This design was run with modified .lib files in place of the original ASAP7 PDK's. Gate delays, capacitances and power were changed (see the excerpt below), so these are not the results of the original ASAP7. The PDK's .lef, .gds and wire RC files are unchanged.

**src/rtl/imem_loader.sv**
```systemverilog
// -----------------------------------------------------------------------------
// imem_loader
//
// Boot-time instruction-memory loader for the pipelined MIPS core.
//
// The loader takes a byte stream under a valid/ready handshake. The first two
// bytes give the image length in words, high byte first. The data bytes that
// follow are packed big-endian into 32-bit instruction words: the first byte
// of each word lands in inst[31:24], so the opcode arrives first. Each word is
// written to consecutive instruction-memory word addresses, starting at 0.
// The core is held (cpu_hold) until the whole image has been written.
//
// Optional feature (compile-time macro LOADER_CSUM_EN):
//   When the macro is defined, one checksum byte follows the data. It must
//   equal the XOR of all data bytes. A match completes the load; a mismatch
//   aborts it with error=1. When the macro is undefined, there is no checksum
//   state and the load completes on the last data byte.
//
// Parameters:
//   ADDR_W      instruction-memory word-address width (image <= 2^ADDR_W words)
//
// Ports:
//   clk         rising-edge clock
//   rst_n       asynchronous active-low reset
//   start       one-cycle load request, honoured in IDLE / DONE / ERR only
//   in_valid    stream byte valid
//   in_data     stream byte
//   in_ready    loader accepts a byte this cycle
//   imem_we     one-cycle write strobe per completed word
//   imem_addr   word address of the write (held until the next write)
//   imem_wdata  packed instruction word (held until the next write)
//   cpu_hold    stall/flush the core while high
//   done        image loaded (level)
//   error       load aborted (level)
// -----------------------------------------------------------------------------
module imem_loader #(
  parameter int ADDR_W = 8
) (
  input  logic              clk,
  input  logic              rst_n,
  input  logic              start,
  input  logic              in_valid,
  input  logic [7:0]        in_data,
  output logic              in_ready,
  output logic              imem_we,
  output logic [ADDR_W-1:0] imem_addr,
  output logic [31:0]       imem_wdata,
  output logic              cpu_hold,
  output logic              done,
  output logic              error
);

  typedef enum logic [2:0] {
    ST_IDLE   = 3'd0,
    ST_LEN_HI = 3'd1,
    ST_LEN_LO = 3'd2,
    ST_DATA   = 3'd3,
`ifdef LOADER_CSUM_EN
    ST_CSUM   = 3'd4,
`endif
    ST_DONE   = 3'd5,
    ST_ERR    = 3'd6
  } state_t;

  // Largest legal image in words. The 17-bit width keeps 2^16 representable.
  localparam logic [16:0] MAX_WORDS_C = 17'd1 << ADDR_W;

`ifdef LOADER_CSUM_EN
  // Running checksum step: XOR of every data byte seen so far.
  function automatic logic [7:0] csum_update(input logic [7:0] acc,
                                             input logic [7:0] data_byte);
    return acc ^ data_byte;
  endfunction
`endif

  state_t              state_r;
  state_t              state_nxt_s;
  logic                in_ready_r;
  logic                in_ready_nxt_s;
  logic                imem_we_r;
  logic [ADDR_W-1:0]   imem_addr_r;
  logic [ADDR_W-1:0]   next_addr_r;
  logic [31:0]         imem_wdata_r;
  logic                cpu_hold_r;
  logic                done_r;
  logic                error_r;

  logic [7:0]          len_hi_r;
  logic [16:0]         words_left_r;
  logic [1:0]          lane_r;
  logic [23:0]         buf_r;
`ifdef LOADER_CSUM_EN
  logic [7:0]          csum_r;
`endif

  logic                accept_s;
  logic                start_acc_s;
  logic                data_acc_s;
  logic                word_done_s;
  logic                enter_done_s;
  logic                enter_err_s;
  logic [15:0]         len_s;

  assign in_ready   = in_ready_r;
  assign imem_we    = imem_we_r;
  assign imem_addr  = imem_addr_r;
  assign imem_wdata = imem_wdata_r;
  assign cpu_hold   = cpu_hold_r;
  assign done       = done_r;
  assign error      = error_r;

  // Next-state logic and the one-cycle event flags consumed by the registers.
  always_comb begin
    state_nxt_s  = state_r;
    accept_s     = in_valid & in_ready_r;
    start_acc_s  = 1'b0;
    data_acc_s   = 1'b0;
    word_done_s  = 1'b0;
    enter_done_s = 1'b0;
    enter_err_s  = 1'b0;
    len_s        = {len_hi_r, in_data};
    case (state_r)
      ST_IDLE, ST_DONE, ST_ERR: begin
        if (start) begin
          state_nxt_s = ST_LEN_HI;
          start_acc_s = 1'b1;
        end else begin
          state_nxt_s = state_r;
        end
      end
      ST_LEN_HI: begin
        if (accept_s) begin
          state_nxt_s = ST_LEN_LO;
        end else begin
          state_nxt_s = state_r;
        end
      end
      ST_LEN_LO: begin
        if (accept_s) begin
          if (len_s == 16'd0) begin
`ifdef LOADER_CSUM_EN
            state_nxt_s = ST_CSUM;
`else
            state_nxt_s  = ST_DONE;
            enter_done_s = 1'b1;
`endif
          end else if ({1'b0, len_s} > MAX_WORDS_C) begin
            state_nxt_s = ST_ERR;
            enter_err_s = 1'b1;
          end else begin
            state_nxt_s = ST_DATA;
          end
        end else begin
          state_nxt_s = state_r;
        end
      end
      ST_DATA: begin
        data_acc_s = accept_s;
        // Lane 3 closes a word; the last word of the image ends the data phase.
        if (accept_s && (lane_r == 2'd3)) begin
          word_done_s = 1'b1;
          if (words_left_r == 17'd1) begin
`ifdef LOADER_CSUM_EN
            state_nxt_s = ST_CSUM;
`else
            state_nxt_s  = ST_DONE;
            enter_done_s = 1'b1;
`endif
          end else begin
            state_nxt_s = state_r;
          end
        end else begin
          state_nxt_s = state_r;
        end
      end
`ifdef LOADER_CSUM_EN
      ST_CSUM: begin
        if (accept_s) begin
          if (in_data == csum_r) begin
            state_nxt_s  = ST_DONE;
            enter_done_s = 1'b1;
          end else begin
            state_nxt_s = ST_ERR;
            enter_err_s = 1'b1;
          end
        end else begin
          state_nxt_s = state_r;
        end
      end
`endif
      default: begin
        state_nxt_s = ST_IDLE;
      end
    endcase
  end

  // in_ready is registered from the next state so it tracks the state exactly.
  always_comb begin
    in_ready_nxt_s = 1'b0;
    case (state_nxt_s)
      ST_LEN_HI, ST_LEN_LO, ST_DATA: in_ready_nxt_s = 1'b1;
`ifdef LOADER_CSUM_EN
      ST_CSUM:                       in_ready_nxt_s = 1'b1;
`endif
      default:                       in_ready_nxt_s = 1'b0;
    endcase
  end

  // State register and the handshake ready flag.
  always_ff @(posedge clk or negedge rst_n) begin
    if (!rst_n) begin
      state_r    <= ST_IDLE;
      in_ready_r <= 1'b0;
    end else begin
      state_r    <= state_nxt_s;
      in_ready_r <= in_ready_nxt_s;
    end
  end

  // Length capture, remaining-word count, and byte-lane packing buffer.
  always_ff @(posedge clk or negedge rst_n) begin
    if (!rst_n) begin
      len_hi_r     <= 8'd0;
      words_left_r <= 17'd0;
      lane_r       <= 2'd0;
      buf_r        <= 24'd0;
    end else begin
      if (start_acc_s) begin
        lane_r <= 2'd0;
      end else if (data_acc_s) begin
        lane_r <= lane_r + 2'd1;
        case (lane_r)
          2'd0:    buf_r[23:16] <= in_data;
          2'd1:    buf_r[15:8]  <= in_data;
          2'd2:    buf_r[7:0]   <= in_data;
          default: buf_r        <= buf_r;  // lane 3 goes straight to the word
        endcase
      end else begin
        lane_r <= lane_r;
      end

      if ((state_r == ST_LEN_HI) && accept_s) begin
        len_hi_r <= in_data;
      end else begin
        len_hi_r <= len_hi_r;
      end

      if ((state_r == ST_LEN_LO) && accept_s) begin
        words_left_r <= {1'b0, len_s};
      end else if (word_done_s) begin
        words_left_r <= words_left_r - 17'd1;
      end else begin
        words_left_r <= words_left_r;
      end
    end
  end

`ifdef LOADER_CSUM_EN
  // Running XOR over the data bytes, restarted by each accepted start.
  always_ff @(posedge clk or negedge rst_n) begin
    if (!rst_n) begin
      csum_r <= 8'd0;
    end else if (start_acc_s) begin
      csum_r <= 8'd0;
    end else if (data_acc_s) begin
      csum_r <= csum_update(csum_r, in_data);
    end else begin
      csum_r <= csum_r;
    end
  end
`endif

  // Memory write port. next_addr_r may wrap after the final word of a full
  // image, but no further write can follow, so imem_addr never wraps.
  always_ff @(posedge clk or negedge rst_n) begin
    if (!rst_n) begin
      imem_we_r    <= 1'b0;
      imem_addr_r  <= {ADDR_W{1'b0}};
      imem_wdata_r <= 32'd0;
      next_addr_r  <= {ADDR_W{1'b0}};
    end else begin
      imem_we_r <= word_done_s;
      if (word_done_s) begin
        imem_addr_r  <= next_addr_r;
        imem_wdata_r <= {buf_r, in_data};
        next_addr_r  <= next_addr_r + {{(ADDR_W-1){1'b0}}, 1'b1};
      end else if (start_acc_s) begin
        next_addr_r  <= {ADDR_W{1'b0}};
      end else begin
        next_addr_r  <= next_addr_r;
      end
    end
  end

  // Status flags: hold the core until DONE; done and error are exclusive.
  always_ff @(posedge clk or negedge rst_n) begin
    if (!rst_n) begin
      cpu_hold_r <= 1'b1;
      done_r     <= 1'b0;
      error_r    <= 1'b0;
    end else if (start_acc_s) begin
      cpu_hold_r <= 1'b1;
      done_r     <= 1'b0;
      error_r    <= 1'b0;
    end else if (enter_done_s) begin
      cpu_hold_r <= 1'b0;
      done_r     <= 1'b1;
      error_r    <= 1'b0;
    end else if (enter_err_s) begin
      cpu_hold_r <= 1'b1;
      done_r     <= 1'b0;
      error_r    <= 1'b1;
    end else begin
      cpu_hold_r <= cpu_hold_r;
      done_r     <= done_r;
      error_r    <= error_r;
    end
  end

endmodule

```
**config.mk**
```make
export PLATFORM = asap7
export DESIGN_NAME = imem_loader
export DESIGN_NICKNAME = d
export VERILOG_FILES = /design/src/rtl/imem_loader.sv
export SDC_FILE = /design/constraint.sdc
export NUM_CORES = 1
export LEC_CHECK = 0
export ABC_CLOCK_PERIOD_IN_PS = 620
export BC_NLDM_LIB_FILES = /design/modified/asap7sc7p5t_AO_RVT_FF_nldm_211120.lib /design/modified/asap7sc7p5t_INVBUF_RVT_FF_nldm_220122.lib /design/modified/asap7sc7p5t_OA_RVT_FF_nldm_211120.lib /design/modified/asap7sc7p5t_SIMPLE_RVT_FF_nldm_211120.lib /design/modified/asap7sc7p5t_SEQ_RVT_FF_nldm_220123.lib
export BUFFER_PORTS_ARGS = -buffer_cell BUFx2_ASAP7_75t_R
export CAP_MARGIN = 20
export CORE_MARGIN = 1
export CORE_UTILIZATION = 35
export CORNER = BC
export CTS_BUF_LIST = BUFx8_ASAP7_75t_R BUFx16f_ASAP7_75t_R
export DETAILED_ROUTE_END_ITERATION = 8
export PLACE_DENSITY = 0.66
export SLEW_MARGIN = 20
export SYNTH_ARGS = -nofsm -noshare
export SYNTH_HDL_FRONTEND = slang
export SYNTH_SLANG_ARGS = --single-unit
export TNS_END_PERCENT = 100
```
**constraint.sdc**
```tcl
# times in ps, capacitances in fF
create_clock -name clk -period 620 [get_ports clk]
set_clock_uncertainty 10 [all_clocks]
set_input_delay 31 -clock clk [delete_from_list [all_inputs] [get_ports clk]]
set_output_delay 31 -clock clk [all_outputs]
set_load 0.5 [all_outputs]
```
**asap7_excerpts/config.mk**
```make
# Some lines of asap7/config.mk
# A value set with ?= is a default, which the design's own settings replace.
export DONT_USE_CELLS          = *x1p*_ASAP7* *xp*_ASAP7*
export DONT_USE_CELLS          += SDF* ICG*
export IO_PLACER_H             ?= M4
export IO_PLACER_V             ?= M5
export MIN_ROUTING_LAYER       ?= M2
export MIN_CLK_ROUTING_LAYER   ?= M4
export MAX_ROUTING_LAYER       ?= M7
```
**asap7_excerpts/tech.lef**
```lef
# Some lines of asap7/lef/asap7_tech_1x_201209.lef
LAYER M1
  TYPE ROUTING ;
  DIRECTION VERTICAL ;
  PITCH 0.036 ;
  WIDTH 0.018 ;
END M1
LAYER M2
  TYPE ROUTING ;
  DIRECTION HORIZONTAL ;
  WIDTH 0.018 ;
  PITCH 0.045 0.036 ;
END M2
LAYER M3
  TYPE ROUTING ;
  DIRECTION VERTICAL ;
  PITCH 0.036 ;
  WIDTH 0.018 ;
END M3
LAYER M4
  TYPE ROUTING ;
  DIRECTION HORIZONTAL ;
  PITCH 0.048 ;
  WIDTH 0.024 ;
END M4
LAYER M5
  TYPE ROUTING ;
  DIRECTION VERTICAL ;
  PITCH 0.048 ;
  WIDTH 0.024 ;
END M5
LAYER M6
  TYPE ROUTING ;
  DIRECTION HORIZONTAL ;
  PITCH 0.064 ;
  WIDTH 0.032 ;
END M6
LAYER M7
  TYPE ROUTING ;
  DIRECTION VERTICAL ;
  PITCH 0.064 ;
  WIDTH 0.032 ;
  TYPE ROUTING ;
  DIRECTION VERTICAL ;
END M7
# Some lines of asap7/lef/asap7sc7p5t_28_R_1x_220121a.lef
SITE asap7sc7p5t
  CLASS CORE ;
  SIZE 0.054 BY 0.270 ;
END asap7sc7p5t
```
**asap7_excerpts/setRC.tcl**
```tcl
# Some lines of asap7/setRC.tcl
# Resistance in kohm and capacitance in fF, per um of wire. Final timing uses extracted values instead.
set_layer_rc -layer M2 -resistance 4.62311E-02 -capacitance 1.84542E-01
set_layer_rc -layer M3 -resistance 3.63251E-02 -capacitance 1.53955E-01
set_layer_rc -layer M4 -resistance 2.03083E-02 -capacitance 1.89434E-01
set_layer_rc -layer M5 -resistance 1.93005E-02 -capacitance 1.71593E-01
set_layer_rc -layer M6 -resistance 1.18619E-02 -capacitance 1.76146E-01
set_layer_rc -layer M7 -resistance 1.25311E-02 -capacitance 1.47030E-01
set_wire_rc -signal -resistance 3.23151E-02 -capacitance 1.73323E-01
set_wire_rc -clock -resistance 5.13971E-02 -capacitance 1.44549E-01
```
**asap7_excerpts/modified/cells.lib**
```liberty
/* Modified .lib (not the original ASAP7 values) */
/* An excerpt, not the whole library; the values are the modified ones that the flow read. It holds,
   for a selection of cell families, the type with the most total area after synthesis (run 1). Some
   cells of the worst setup path after layout (run 1) are included. Some of that path's arcs have
   their delay table, with only the index points near the path's slews and loads. The other tables
   are samples, cut to their first index points. All files have the units and conditions of the
   first. Everything else is left out. */
/* /design/modified/asap7sc7p5t_AO_RVT_FF_nldm_211120.lib (modified) */
library (asap7sc7p5t_AO_RVT_FF_nldm_211120) {
  delay_model : table_lookup;
  capacitive_load_unit (1,ff);
  leakage_power_unit : "1pW";
  time_unit : "1ps";
  voltage_unit : "1V";
  input_threshold_pct_fall : 50;
  input_threshold_pct_rise : 50;
  nom_voltage : 0.77;
  output_threshold_pct_fall : 50;
  output_threshold_pct_rise : 50;
  slew_lower_threshold_pct_fall : 10;
  slew_lower_threshold_pct_rise : 10;
  slew_upper_threshold_pct_fall : 90;
  slew_upper_threshold_pct_rise : 90;
  lu_table_template (delay_template_7x7_x1) {
    variable_1 : input_net_transition;
    variable_2 : total_output_net_capacitance;
  }
  cell (AO21x1_ASAP7_75t_R) {
    area : 0.08748;
    leakage_power () {
      value : 41.8277;
    }
    pin (Y) {
      direction : output;
      function : "(A1 * A2) + (B)";
      timing () {
        related_pin : "A1";
        timing_sense : positive_unate;
        timing_type : combinational;
        cell_rise (delay_template_7x7_x1) {
          index_1 ("80, 160, 320");
          index_2 ("0.72, 1.44");
          values ( \
            "21.1666, 23.7954", \
            "24.4676, 27.3069", \
            "27.1915, 30.4165" \
          );
        }
      }
    }
    pin (A1) {
      direction : input;
      capacitance : 0.477406;
    }
    pin (A2) {
      direction : input;
      capacitance : 0.488313;
    }
    pin (B) {
      direction : input;
      capacitance : 0.488537;
    }
  }
}
/* /design/modified/asap7sc7p5t_INVBUF_RVT_FF_nldm_220122.lib (modified) */
library (asap7sc7p5t_INVBUF_RVT_FF_nldm_211120) {
  lu_table_template (delay_template_7x7_x1) {
    variable_1 : input_net_transition;
    variable_2 : total_output_net_capacitance;
  }
  cell (BUFx2_ASAP7_75t_R) {
    area : 0.0729;
    leakage_power () {
      value : 54.7965;
    }
    pin (Y) {
      direction : output;
      function : "A";
      timing () {
        related_pin : "A";
        timing_sense : positive_unate;
        timing_type : combinational;
        cell_rise (delay_template_7x7_x1) {
          index_1 ("5, 10");
          index_2 ("1.44, 2.88, 5.76");
          values ( \
            "10.0097, 11.8137, 15.0126", \
            "11.2125, 13.0119, 16.2127" \
          );
        }
      }
    }
    pin (A) {
      direction : input;
      capacitance : 0.54819;
    }
  }
  cell (INVx1_ASAP7_75t_R) {
    area : 0.04374;
    leakage_power () {
      value : 17.6127;
    }
    pin (Y) {
      direction : output;
      function : "!A";
    }
    pin (A) {
      direction : input;
      capacitance : 0.519624;
    }
  }
  cell (INVx2_ASAP7_75t_R) {
    area : 0.05832;
    pin (Y) {
      direction : output;
      function : "!A";
      timing () {
        related_pin : "A";
        timing_sense : negative_unate;
        timing_type : combinational;
        cell_rise (delay_template_7x7_x1) {
          index_1 ("80, 160");
          index_2 ("23.04, 46.08");
          values ( \
            "59.4439, 89.9515", \
            "80.322, 117.479" \
          );
        }
      }
    }
    pin (A) {
      direction : input;
      capacitance : 1.00354;
    }
  }
}
/* /design/modified/asap7sc7p5t_OA_RVT_FF_nldm_211120.lib (modified) */
library (asap7sc7p5t_OA_RVT_FF_nldm_211120) {
  lu_table_template (delay_template_7x7_x1) {
    variable_1 : input_net_transition;
    variable_2 : total_output_net_capacitance;
  }
  power_lut_template (power_template_7x7_x1) {
    variable_1 : input_transition_time;
    variable_2 : total_output_net_capacitance;
  }
  cell (OA21x2_ASAP7_75t_R) {
    area : 0.10206;
    leakage_power () {
      value : 99.4501;
    }
    pin (Y) {
      direction : output;
      function : "(A1 * B) + (A2 * B)";
      timing () {
        related_pin : "A1";
        timing_sense : positive_unate;
        timing_type : combinational;
        cell_rise (delay_template_7x7_x1) {
          index_1 ("5, 10, 20");
          index_2 ("1.44, 2.88, 5.76");
          values ( \
            "11.2039, 13.0166, 16.1218", \
            "12.2508, 14.064, 17.1667", \
            "14.2579, 16.0525, 19.1488" \
          );
        }
      }
      internal_power () {
        related_pin : "B";
        when : "(!A1 * A2)";
        rise_power (power_template_7x7_x1) {
          index_1 ("5, 10, 20");
          index_2 ("1.44, 2.88");
          values ( \
            "0.296274, 0.309985", \
            "0.288223, 0.301024", \
            "0.281734, 0.290894" \
          );
        }
      }
    }
    pin (A1) {
      direction : input;
      capacitance : 0.488502;
    }
    pin (A2) {
      direction : input;
      capacitance : 0.512307;
    }
    pin (B) {
      direction : input;
      capacitance : 0.502694;
    }
  }
}
/* /design/modified/asap7sc7p5t_SIMPLE_RVT_FF_nldm_211120.lib (modified) */
library (asap7sc7p5t_SIMPLE_RVT_FF_nldm_250407) {
  lu_table_template (delay_template_7x7) {
    variable_1 : input_net_transition;
    variable_2 : total_output_net_capacitance;
  }
  power_lut_template (power_template_7x7) {
    variable_1 : input_transition_time;
    variable_2 : total_output_net_capacitance;
  }
  cell (AND3x1_ASAP7_75t_R) {
    area : 0.08748;
    cell_leakage_power : 57.3892;
    leakage_power () {
      value : 57.3892;
    }
    pin (Y) {
      direction : output;
      function : "(A * B * C)";
      timing () {
        related_pin : "A";
        timing_sense : positive_unate;
        timing_type : combinational;
        cell_rise (delay_template_7x7) {
          index_1 ("40, 80, 160");
          index_2 ("5.76, 11.52, 23.04, 46.08");
          values ( \
            "44.0346, 61.5227, 95.9674, 164.721", \
            "49.493, 67.1559, 101.807, 170.538", \
            "57.4856, 74.9993, 109.747, 178.865" \
          );
        }
      }
    }
    pin (A) {
      direction : input;
      capacitance : 0.574923;
    }
    pin (B) {
      direction : input;
      capacitance : 0.538953;
    }
    pin (C) {
      direction : input;
      capacitance : 0.567967;
    }
  }
  cell (NAND2x1_ASAP7_75t_R) {
    area : 0.08748;
    cell_leakage_power : 67.181;
    leakage_power () {
      value : 67.181;
    }
    pin (Y) {
      direction : output;
      function : "(!A) + (!B)";
      timing () {
        related_pin : "B";
        timing_sense : negative_unate;
        timing_type : combinational;
        cell_fall (delay_template_7x7) {
          index_1 ("80, 160");
          index_2 ("11.52, 23.04");
          values ( \
            "33.4146, 50.6817", \
            "42.7012, 65.2056" \
          );
        }
      }
      internal_power () {
        related_pin : "B";
        rise_power (power_template_7x7) {
          index_1 ("5, 10, 20");
          index_2 ("0.72, 1.44, 2.88");
          values ( \
            "0.183884, 0.201045, 0.216747", \
            "0.167713, 0.182602, 0.19992", \
            "0.161996, 0.170903, 0.182853" \
          );
        }
      }
    }
    pin (A) {
      direction : input;
      capacitance : 1.04661;
    }
    pin (B) {
      direction : input;
      capacitance : 1.04813;
    }
  }
  cell (NOR2x1_ASAP7_75t_R) {
    area : 0.08748;
    cell_leakage_power : 24.7714;
    leakage_power () {
      value : 24.7714;
    }
    pin (Y) {
      direction : output;
      function : "(!A * !B)";
      timing () {
        related_pin : "A";
        timing_sense : negative_unate;
        timing_type : combinational;
        cell_rise (delay_template_7x7) {
          index_1 ("5, 10, 20");
          index_2 ("0.72, 1.44, 2.88");
          values ( \
            "6.6585, 8.51233, 12.1382", \
            "7.85451, 9.76751, 13.4115", \
            "9.39535, 11.6762, 15.7253" \
          );
        }
      }
    }
    pin (A) {
      direction : input;
      capacitance : 1.14391;
    }
    pin (B) {
      direction : input;
      capacitance : 1.1594;
    }
  }
  cell (OR3x1_ASAP7_75t_R) {
    area : 0.08748;
    cell_leakage_power : 58.9734;
    leakage_power () {
      value : 58.9734;
    }
    pin (Y) {
      direction : output;
      function : "(A) + (B) + (C)";
      timing () {
        related_pin : "A";
        timing_sense : positive_unate;
        timing_type : combinational;
        cell_rise (delay_template_7x7) {
          index_1 ("5, 10");
          index_2 ("0.72, 1.44");
          values ( \
            "6.79016, 8.20495", \
            "7.7467, 9.16327" \
          );
        }
      }
    }
    pin (A) {
      direction : input;
      capacitance : 0.660232;
    }
    pin (B) {
      direction : input;
      capacitance : 0.619319;
    }
    pin (C) {
      direction : input;
      capacitance : 0.652731;
    }
  }
  cell (TIEHIx1_ASAP7_75t_R) {
    area : 0.04374;
    cell_leakage_power : 0.743768;
    leakage_power () {
      value : 0.743768;
    }
    pin (H) {
      direction : output;
      function : "1";
    }
  }
  cell (XNOR2x1_ASAP7_75t_R) {
    area : 0.17496;
    cell_leakage_power : 147.466;
    leakage_power () {
      value : 147.466;
    }
    pin (Y) {
      direction : output;
      function : "(A * B) + (!A * !B)";
      timing () {
        related_pin : "A";
        timing_sense : non_unate;
        timing_type : combinational;
        cell_rise (delay_template_7x7) {
          index_1 ("5, 10");
          index_2 ("0.72, 1.44");
          values ( \
            "8.74781, 11.0853", \
            "10.5982, 12.8916" \
          );
        }
      }
    }
    pin (A) {
      direction : input;
      capacitance : 1.54672;
    }
    pin (B) {
      direction : input;
      capacitance : 1.5633;
    }
  }
}
/* /design/modified/asap7sc7p5t_SEQ_RVT_FF_nldm_220123.lib (modified) */
library (asap7sc7p5t_SEQ_RVT_FF_nldm_220123) {
  lu_table_template (delay_template_7x7) {
    variable_1 : input_net_transition;
    variable_2 : total_output_net_capacitance;
  }
  power_lut_template (passive_power_template_7x1) {
    variable_1 : input_transition_time;
  }
  cell (DFFASRHQNx1_ASAP7_75t_R) {
    area : 0.37908;
    leakage_power () {
      value : 139.19;
    }
    pin (QN) {
      direction : output;
      function : "IQN";
      timing () {
        related_pin : "CLK";
        timing_sense : non_unate;
        timing_type : rising_edge;
        cell_fall (delay_template_7x7) {
          index_1 ("5, 10, 20, 40");
          index_2 ("5.76, 11.52, 23.04");
          values ( \
            "70.4874, 89.9071, 124.573", \
            "72.4061, 91.8251, 126.461", \
            "75.9125, 95.3281, 129.957", \
            "81.0943, 100.522, 135.194" \
          );
        }
      }
    }
    pin (CLK) {
      direction : input;
      capacitance : 0.533341;
      internal_power () {
        when : "(!D * !RESETN * !SETN * !QN)";
        rise_power (passive_power_template_7x1) {
          index_1 ("5, 10, 20");
          values ( \
            "0.331155, 0.326363, 0.321722" \
          );
        }
      }
    }
    pin (D) {
      direction : input;
      capacitance : 0.660835;
    }
    pin (RESETN) {
      direction : input;
      capacitance : 0.851084;
    }
    pin (SETN) {
      direction : input;
      capacitance : 1.23433;
    }
    ff (IQN,IQNN) {
      clear : "!SETN";
      clocked_on : "CLK";
      next_state : "!D";
      preset : "!RESETN";
    }
  }
}
```
The following results are with the modified .lib, not the original.
# ---- The excerpt's cells in the synthesized netlist (run 1)
# cell_type n area_um2
set synth_cell_usage {}
lappend synth_cell_usage {DFFASRHQNx1 107 40.562}
lappend synth_cell_usage {OA21x2 56 5.715}
lappend synth_cell_usage {NAND2x1 60 5.249}
lappend synth_cell_usage {AO21x1 42 3.674}
lappend synth_cell_usage {INVx1 65 2.843}
lappend synth_cell_usage {BUFx2 27 1.968}
lappend synth_cell_usage {NOR2x1 21 1.837}
lappend synth_cell_usage {AND3x1 20 1.750}
lappend synth_cell_usage {OR3x1 12 1.050}
lappend synth_cell_usage {XNOR2x1 2 0.350}
lappend synth_cell_usage {INVx2 2 0.117}
lappend synth_cell_usage {TIEHIx1 1 0.044}
lappend synth_cell_usage {{types not in the excerpt (30)} 101 11.926}
lappend synth_cell_usage {total 516 77.084}

# ---- Slew, load and delay along the final worst setup path (run 1)
# Loads are pin plus wire capacitance. Wire resistance can move a delay away from a plain table lookup.
dict set report layout_launch {
  path_kind {register to register}
  launch_clock_arrival_ps 33.0
}
# cell_type arc edges wire_delay_in_ps in_slew_ps fanout output_load_fF arc_delay_ps
set layout_path_arcs {}
lappend layout_path_arcs {DFFASRHQNx1 CLK->QN rise->fall 0.0 11.3 11 8.07 80.4}
lappend layout_path_arcs {INVx1 A->Y fall->rise 0.4 66.9 5 4.19 31.4}
lappend layout_path_arcs {AND3x1 A->Y rise->rise 0.3 41.4 27 19.60 82.4}
lappend layout_path_arcs {NAND2x1 B->Y rise->fall 7.0 146.8 25 20.26 56.1}
lappend layout_path_arcs {INVx2 A->Y fall->rise 1.5 89.3 51 44.58 82.7}
lappend layout_path_arcs {AO21x1 A1->Y rise->rise 13.0 161.7 1 0.60 24.0}
lappend layout_path_arcs {AO221x1 B1->Y rise->rise 0.0 10.6 1 0.76 20.2}
dict set report layout_capture {
  t_arrival_ps 432.6
  t_required_ps 626.4
  path_slack_ps 193.8
}

The following results are with the modified .lib, not the original.
==> metrics.cfg, run 1 <==
[placed_design]
dpl.hpwl_um = 1050
gp_congestion = 0.578
io_buffers = 56

[clocking]
post_cts_resized = 0
cts-root-buf = BUFx8
cts_buffers = 9
path_clk_slew_ps = 11
clk_latency_ps = 34
cts.htree.levels = 3
cts_setup_buffers = 0
clockBufferDepth = 2
cts_tree = done
cts.sinks = 107
hold_buffers = 8

[global_route]
grt_pass1_vias = 4818
grt_pass1_wl_um = 2430
grt.total_usage = 0.0666
overflow = 0
grt_max_degree = 52

[detailed_routing]
dr_total_vias = 5215
m4WireLength_um = 149
drtIter0Drc = 148
vias_per_cell = 6.72
routedWlPerCell_um = 1.95
wl_m3_um = 752
drt-m2-wl_um = 573
ant_nets = 0
routed_wl_um = 1520
drc_errors = 0
first_pass_iters = 4

[finish]
post_route_cells_drive_above_1_share = 0.265
fin_nets = 676
antenna_cells = 0
syn_to_final_growth_pct = 15.6
fin_util = 0.413

[floorplan]
die-area_um2 = 284
core_um2 = 216
fp.dieW_um = 16.8
die_y_um = 16.8
start_util = 0.357
ios = 57
placementRows = 54

[setup_path]
timing.rr.end = words_left_r[9]
cpMaxStageDelayCell = INVx2
critical_path.max_stage_delay_ps = 83
endpoint_kind = register
cp_data_arrival_time_ps = 433
r2r_slack_ps = 194
cp_data_required_time_ps = 626
crit_family = simple AND/OR/NAND/NOR gates
worstPathCellList = INVx1, AND3x1, NAND2x1, INVx2, AO21x1, AO221x1
worst-path-buf-inv = 2
crit_path_start_kind = register
crit_type = reg -> reg
r2r_start = state_r[1]
r2r_cells = 6
crit_fanout = 51

[run]
cap_violations = 0

[yosys]
synth-adder-area-share = 0
synth_xor_area_frac = 0.0108
synthCells = 516
yosysTopAreaCell = DFFASRHQNx1
synthSimpleGateAreaFrac = 0.195
synth-async-reset-ratio = 1.00
yosysTopAreaCellShare = 0.526
yosys-top-cells-area = DFFASRHQNx1 (53%), OA21x2 (7.4%), NAND2x1 (6.8%), AO21x1 (4.8%), INVx1 (3.7%)
synth.avg_cell_area_um2 = 0.149
yosys_warnings = 1
synth_comb_area_leader = simple AND/OR/NAND/NOR gates
synth_cell_types = 42
synthFlopType = DFFASRHQNx1
synth_compound_area_frac = 0.188
ys_seq_area_frac = 0.526
synth_seq_cells = 107
syn-cell-area_um2 = 77.1

[sta]
tns_ps = 0
hold_violations = 0
rsz0062_at_grt = false
slew_violations = 0
tightest_slew_ps = 167
setup_viol_count_final = 0
fin_crit_sh = 0.687
min_period_ps = 426
slew_headroom = 0.479
fmax_ghz = 2.35

[power]
cellLeakagePower_nw = 30.9
vdd_ir_drop_max_mv = 2.72
powerDensity_nw_per_um2 = 12000

[min_path]
min_path_type = in -> async

[status]
status = finished clean

==> per-layer routing <==
| layer | GRT usage | up-vias | share of wire |
|---|---|---|---|
| M3 | 0.135 | 323 | 0.50 |
| M5 | 0.0197 | 0 | 0.028 |
| M6 | 0 | 0 | 0 |
| M7 | 0 | - | 0 |
| M1 | - | 1913 | - |
| M4 | 0.0194 | 45 | 0.098 |
| M2 | 0.152 | 2934 | 0.38 |
==> layout by cell type (no fill, tap or decap), types with 2 or more instances in the layout <==
master	n
AND2x2	7
AND3x1	20
AND4x1	9
AND4x2	6
AND5x1	5
AO21x1	42
AO221x1	5
AO222x2	2
AO32x1	4
AOI211x1	2
AOI21x1	4
AOI22x1	2
BUFx2	65
BUFx8	9
DFFASRHQNx1	107
INVx1	66
INVx2	6
INVx3	2
NAND2x1	60
NOR2x1	21
NOR3x1	2
OA211x2	5
OA21x2	56
OAI21x1	7
OAI22x1	3
OR2x2	5
OR3x1	12
OR4x1	6
OR5x1	4
TIEHIx1	107
XNOR2x1	2
XNOR2x2	2
==> final cells by class <==
type	count	area [µm²]
fill	1041	127
sequential	107	40.6
multi-input combinational	301	30.3
timing repair buffer	68	5.29
tie	107	4.68
inverter	70	3.22
tap	108	3.15
clock buffer	9	1.57
clock inverter	6	0.365
==> flip-flops by register name, indices dropped and copies added, names as in the netlist <==
name          flops
next_addr_r       8
done              1
error             1
len_hi_r          8
buf_r            24
imem_we           1
imem_addr         8
cpu_hold          1
words_left_r     17
in_ready          1
state_r           3
imem_wdata       32
lane_r            2
==> worst max-delay path by stage <==
stage | from | to | slack [ps] | cells after the start
after floorplan | in_ready | words_left_r[16] | 396 | 6
after global placement | state_r[1] | next_addr_r[7] | 207 | 7
after detailed placement | state_r[1] | next_addr_r[7] | 201 | 7
after CTS | state_r[1] | next_addr_r[7] | 197 | 7
after global routing | state_r[1] | next_addr_r[7] | 177 | 7
final | state_r[1] | words_left_r[9] | 194 | 6
==> per-stage QoR <==
stage	hold WS [ps]	total power, mW	setup WS (ps)	instance area (µm²)	cells
floorplan	-11.2	0.841	396	81.7	622
global placement	36.2	0.912	207	86.2	751
finish	0.867	1.07	194	89.1	776
global route	2.75	1.11	177	89.1	776
detailed placement	31.5	0.920	201	86.5	752
CTS	0.00126	1.07	197	89.1	775
==> cells by family after synthesis <==
kind of cell	Yosys count
AO/OA/AOI/OAI	136
XOR/XNOR	5
buffers and inverters	107
flip-flops	107
other	1
AND/OR/NAND/NOR	160
==> cells in the mapped netlist (2+ instances only) <==
master / n
AND2x2: 7
AND3x1: 20
AND4x1: 9
AND4x2: 6
AND5x1: 5
AO21x1: 42
AO221x1: 5
AO222x2: 2
AO32x1: 4
AOI211x1: 2
AOI21x1: 4
AOI22x1: 2
BUFx2: 27
BUFx3: 8
BUFx6f: 2
DFFASRHQNx1: 107
INVx1: 65
INVx2: 2
INVx3: 2
NAND2x1: 60
NOR2x1: 21
NOR3x1: 2
OA211x2: 5
OA21x2: 56
OAI21x1: 7
OAI22x1: 3
OR2x2: 5
OR3x1: 12
OR4x1: 6
OR5x1: 4
XNOR2x1: 2
XNOR2x2: 2
==> worst reg2reg max path, delay by kind of cell (launching register included) <==
| kind | cells | stage delay (ps) |
|---|---|---|
| AND/OR/NAND/NOR | 2 | 146 |
| buffers and inverters | 2 | 116 |
| flip-flops | 1 | 80 |
| AO/OA/AOI/OAI | 2 | 57 |
==> where the power goes <==
group	leakage [nW]	switching (mW)	total (mW)	internal [mW]
Clock	0.978	0.0870	0.155	0.0681
Sequential	8.78	0.0851	0.491	0.406
Combinational	21.1	0.179	0.426	0.247
No activity file was read; power rests on OpenSTA's default activity.
==> run 2, diff against run 1 <==
Settings changed: ABC_CLOCK_PERIOD_IN_PS 620 to 430.
Clock period 620 ps to 430 ps, I/O delays scaled along.
The following results are with the modified .lib, not the original.
==> run 2 against run 1 <==
Compared with the run above: design area grew 0.87%; cell count grew 1.3%; hold slack gained 0.30 ps; die area is the same; wire length grew 1.1%; combinational power grew 45%; maximum frequency grew 18%; utilization grew 0.36 points; clock power grew 55%; global-route usage is essentially flat.
==> metrics.cfg, run 2 (synthesis results as in run 1) <==
[status]
status = finished clean

[sta]
hold_violations = 0  ; unchanged
setup_viol_count_final = 0  ; unchanged
slew_violations = 0  ; unchanged
rsz0062_at_grt = false
tightest_slew_ps = 128  ; -38.5 ps
fmax_ghz = 2.76  ; +18%
slew_headroom = 0.600  ; +0.120
fin_crit_sh = 0.842  ; +0.155
min_period_ps = 362  ; -64.1 ps
fin_hold_ws_ps = 1.17  ; +0.300 ps
tns_ps = 0  ; unchanged

[clocking]
cts_tree = done
cts_buffers = 9  ; unchanged
clk_latency_ps = 33  ; about the same
path_clk_slew_ps = 13  ; +2 ps
clockBufferDepth = 2  ; unchanged
cts.sinks = 107  ; unchanged
cts.htree.levels = 3  ; unchanged
cts-root-buf = BUFx8

[setup_path]
crit_fanout = 46  ; -9.8%
crit_path_start_kind = register
r2r_cells = 8  ; +2
cp_data_arrival_time_ps = 367  ; -66 ps
cp_data_required_time_ps = 435  ; -192 ps
timing.rr.end = next_addr_r[1]
crit_type = reg -> reg
endpoint_kind = register
r2r_slack_ps = 68  ; -126 ps
r2r_start = state_r[1]

[global_route]
grt.total_usage = 0.0668  ; +0.000293
overflow = 0  ; unchanged
grt_pass1_wl_um = 2440  ; +0.37%
grt_max_degree = 48  ; -7.7%
grt_pass1_vias = 4780  ; -0.79%

[detailed_routing]
dr_total_vias = 5261  ; +0.88%
routedWlPerCell_um = 1.95  ; -0.23%
first_pass_iters = 4  ; unchanged
wl_m3_um = 761  ; +1.2%
m4WireLength_um = 154  ; +3.4%
ant_nets = 0  ; unchanged
vias_per_cell = 6.69  ; -0.40%
drc_errors = 0  ; unchanged
drt-m2-wl_um = 582  ; +1.6%
drtIter0Drc = 165  ; +11%
routed_wl_um = 1530  ; +1.1%

[placed_design]
gp_congestion = 0.574  ; -0.74%
dpl.hpwl_um = 1030  ; -1.8%
io_buffers = 56  ; unchanged

[floorplan]
fp.dieW_um = 16.8  ; unchanged
ios = 57  ; unchanged
placementRows = 54  ; unchanged
die-area_um2 = 284  ; unchanged
start_util = 0.357  ; unchanged
core_um2 = 216  ; unchanged
die_y_um = 16.8  ; unchanged

[min_path]
worstHoldStart = in_data[5]
hold_path_depth = 3
min_path_type = in -> reg
min_to = buf_r[5]

[finish]
largest_reg_flops = 32  ; unchanged
syn_to_final_growth_pct = 16.6
n_fill_cell = 1031  ; -0.96%
antenna_cells = 0  ; unchanged
fin_nets = 687  ; +1.6%
post_route_cells_drive_above_1_share = 0.276  ; +0.0108
final_cell_mix = DFFASRHQNx1 (107), TIEHIx1 (107), BUFx2 (75)

[power]
power_switching_mw = 0.503  ; +43%
pwr-share-clk = 0.153  ; +0.008
pwr-share-comb = 0.395  ; -0.003
swShare = 0.322  ; -0.00584
powerDensity_nw_per_um2 = 17400  ; +45%
p_int_mw = 1.06  ; +47%
vdd_ir_drop_max_mv = 4.19  ; +54%
cellLeakagePower_nw = 31.2  ; +1.0%
seq_power_share = 0.451  ; -0.007

[run]
cap_violations = 0  ; unchanged

==> run 2: cell types whose count changed in the layout (fill, tap and decap cells not counted), sizes merged <==
cell and delta:
BUF +12, INV -2
==> run 2: worst max-delay path: stages (launching register included) <==
cell and delay [ps]:
DFFASRHQNx1 81, INVx1 27, AND3x1 19, BUFx3 19, NAND2x1 44, INVx2 48
BUFx6f 27, OA21x2 18, OAI22x1 7
==> run 2: per-stage QoR <==
stage / area, µm² / setup slack (ps) / std cells / power, mW / utilization
6_report: 89.9 / 67.9 / 786 / 1.56 / 0.417
2_1_floorplan: 81.7 / 206 / 622 / 1.21 / -
3_3_place_gp: 86.4 / 98.2 / 753 / 1.32 / 0.401
3_5_place_dp: 86.4 / 92.3 / 753 / 1.33 / 0.401
4_1_cts: 89.8 / 89.6 / 785 / 1.57 / 0.416
5_1_grt: 89.9 / 65.6 / 786 / 1.62 / 0.417
==> run 2: worst max-delay path by stage <==
stage                    start          endpoint  cells after the start
floorplan             in_ready  words_left_r[16]                      6
global placement    state_r[1]    next_addr_r[7]                      8
detailed placement  state_r[1]    next_addr_r[7]                      8
CTS                 state_r[1]    next_addr_r[7]                      8
global route        state_r[1]    next_addr_r[1]                      8
finish              state_r[1]    next_addr_r[1]                      8
==> run 2: power groups by stage <==
| stage | Sequential (mW) | Clock (mW) | Combinational (mW) |
|---|---|---|---|
| 2_1_floorplan | 0.688 | 0 | 0.525 |
| 3_3_place_gp | 0.711 | 0 | 0.607 |
| 3_5_place_dp | 0.713 | 0 | 0.612 |
| 4_1_cts | 0.706 | 0.243 | 0.621 |
| 5_1_grt | 0.716 | 0.252 | 0.649 |
| 6_report | 0.705 | 0.240 | 0.618 |
==> run 2: layout make-up <==
type / instances / area [µm²] / area share
multi-input cells: 301 / 30.3 / 0.337
clock buffers: 10 / 1.90 / 0.0211
repair buffers: 79 / 5.88 / 0.0653
flip-flops and latches: 107 / 40.6 / 0.451
tie cells: 107 / 4.68 / 0.0521
inverters: 70 / 3.22 / 0.0358
well taps: 108 / 3.15 / 0.0350
clock inverters: 4 / 0.233 / 0.00259
==> run 2: repair_timing <==
action                    CTS  global route
hold buffers               18             1
hold endpoints to repair   79             1
setup buffers               0             0
gates resized for setup     0             0
==> run 2: per-layer routing <==
metal	up-vias	track usage	part of all wire
M4	43	0.0186	0.10
M2	2944	0.157	0.38
M6	0	0	0
M7	-	0	0
M5	0	0.0164	0.023
M1	1935	-	-
M3	339	0.135	0.50
==> run 3, diff against run 2 <==
Settings changed: ABC_CLOCK_PERIOD_IN_PS 430 to 364.
Clock period 430 ps to 364 ps, I/O delays scaled along.
The following results are with the modified .lib, not the original.
==> run 3 against run 2 <==
Compared with the run above: the flow now finishes with violations (negative hold slack); critical path depth fell by 3; register-to-register slack gained 16 ps; hold slack got worse by 2.8 ps; sequential cell count is the same; largest power group unchanged; critical path type unchanged; maximum frequency is 29% higher; cell count increased by 1.7%.
==> metrics.cfg, run 3 (synthesis results as in run 1) <==
[setup_path]
cpMaxStageDelayCell = DFFASRHQNx1
cp_data_required_time_ps = 371  ; -63 ps
crit_fanout = 16  ; -65%
cp-startpoint = state_r[1]
r2r_start = state_r[1]
endpoint_kind = register
critical_path.max_stage_delay_ps = 80  ; about the same
crit_family = simple AND/OR/NAND/NOR gates
crit_path_start_kind = register
worstPathCellList = INVx1, AND3x1, BUFx3, AND4x1, AO21x1
worst-path-buf-inv = 2  ; -2
cp_data_arrival_time_ps = 288  ; -79 ps
crit_type = reg -> reg

[clocking]
cts.sinks = 107  ; unchanged
clk_latency_ps = 34  ; about the same
cts-root-buf = BUFx8
path_clk_slew_ps = 12  ; about the same
cts_setup_buffers = 0  ; unchanged
cts.htree.levels = 3  ; unchanged
post_cts_resized = 0  ; unchanged
cts_buffers = 9  ; unchanged
hold_buffers = 26  ; +8
cts_tree = done
clockBufferDepth = 2  ; unchanged

[status]
violations = negative hold slack
status = complete, but fails checks

[placed_design]
dpl.hpwl_um = 1060  ; +2.2%
io_buffers = 56  ; unchanged
gp_congestion = 0.570  ; -0.70%
postPlaceCellArea_um2 = 86.8  ; +0.40%

[sta]
fin_crit_sh = 0.771  ; -0.0715
fmax_ghz = 3.57  ; +29%
rsz0062_at_grt = false
tns_ps = 0  ; unchanged
slew_violations = 0  ; unchanged
setup_viol_count_final = 0  ; unchanged
hold_violations = 1  ; +1
slew_headroom = 0.661  ; +0.0609
tightest_slew_ps = 109  ; -19.5 ps
min_period_ps = 280  ; -81.6 ps
fin_hold_ws_ps = -1.67  ; -2.83 ps

[run]
cap_violations = 0  ; unchanged

[floorplan]
fp.dieW_um = 16.8  ; unchanged
core_um2 = 216  ; unchanged
start_util = 0.357  ; unchanged
ios = 57  ; unchanged
die_y_um = 16.8  ; unchanged
placementRows = 54  ; unchanged
die-area_um2 = 284  ; unchanged

[detailed_routing]
routed_wl_um = 1580  ; +2.9%
dr_total_vias = 5397  ; +2.6%
routedWlPerCell_um = 1.97  ; +1.3%
vias_per_cell = 6.75  ; +0.92%
drc_errors = 0  ; unchanged
ant_nets = 0  ; unchanged
first_pass_iters = 4  ; unchanged
drtIter0Drc = 209  ; +27%

[finish]
fin_nets = 699  ; +1.7%
stdcell_area_um2 = 91.0  ; +1.2%
seqCellArea_um2 = 40.6  ; unchanged
multi_input_area_um2 = 30.3  ; unchanged
final_cell_mix = DFFASRHQNx1 (107), TIEHIx1 (107), BUFx2 (83)
n_fill_cell = 1047  ; +1.6%
syn_to_final_growth_pct = 18.0
antenna_cells = 0  ; unchanged
post_route_cells_drive_above_1_share = 0.288  ; +0.0122
largest_reg_flops = 32  ; unchanged

[global_route]
grt_pass1_wl_um = 2490  ; +2.3%
grt_max_degree = 43  ; -10%
grt_pass1_vias = 4878  ; +2.1%
grt.total_usage = 0.0685  ; +0.00163
overflow = 0  ; unchanged

[power]
vdd_ir_drop_max_mv = 5.70  ; +36%
cellLeakagePower_nw = 31.6  ; +1.2%
powerDensity_nw_per_um2 = 20300  ; +17%

[min_path]
min_path_type = in -> async

==> run 3: per-layer routing <==
layer  GRT usage  vias to the layer above  wire length, µm
M7             0                        -                0
M6             0                        0                0
M5        0.0166                        0               35
M4        0.0181                       49              151
M3         0.141                      346              803
M2         0.158                     3043              588
M1             -                     1959                -
==> run 3: cell type report <==
cell class | instances | share of cell area
clock buffers | 9 | 0.0173
well taps | 108 | 0.0346
repair buffers | 91 | 0.0748
multi-input cells | 301 | 0.333
inverters | 70 | 0.0354
flip-flops and latches | 107 | 0.446
clock inverters | 6 | 0.00769
tie cells | 107 | 0.0514
==> run 3: power by group <==
part           internal [mW]  leakage, nW  switching [mW]
combinational          0.428         21.8           0.307
sequential             0.691         8.78           0.144
clock                  0.120         1.05           0.156
total                   1.24         31.6           0.607
==> run 3: worst paths after layout <==
| path | end | slack, ps | depth (start not counted) |
|---|---|---|---|
| max | buf_r[21] | 84 | 5 |
| min | words_left_r[5] | -2 | 4 |
| max reg2reg | buf_r[21] | 84 | 5 |
| min reg2reg | imem_addr[2] | 36 | 1 |
| max in group asynchronous | imem_wdata[18] | 279 | 5 |
| min in group clk | buf_r[23] | 0.8 | 3 |
==> run 3: tightest hold or removal path, cell delays in order <==
cell,delay [ps]
BUFx2,8
BUFx2,9
BUFx2,9
BUFx2,25
==> run 3: through the flow <==
stage,setup WS (ps),instances,utilization,power [mW]
after global placement,93.3,757,0.402,1.56
after detailed placement,87.1,757,0.402,1.57
after CTS,84.6,798,0.421,1.85
after global routing,75.6,799,0.422,1.91
after floorplan,140,622,-,1.43
final,83.5,799,0.422,1.85
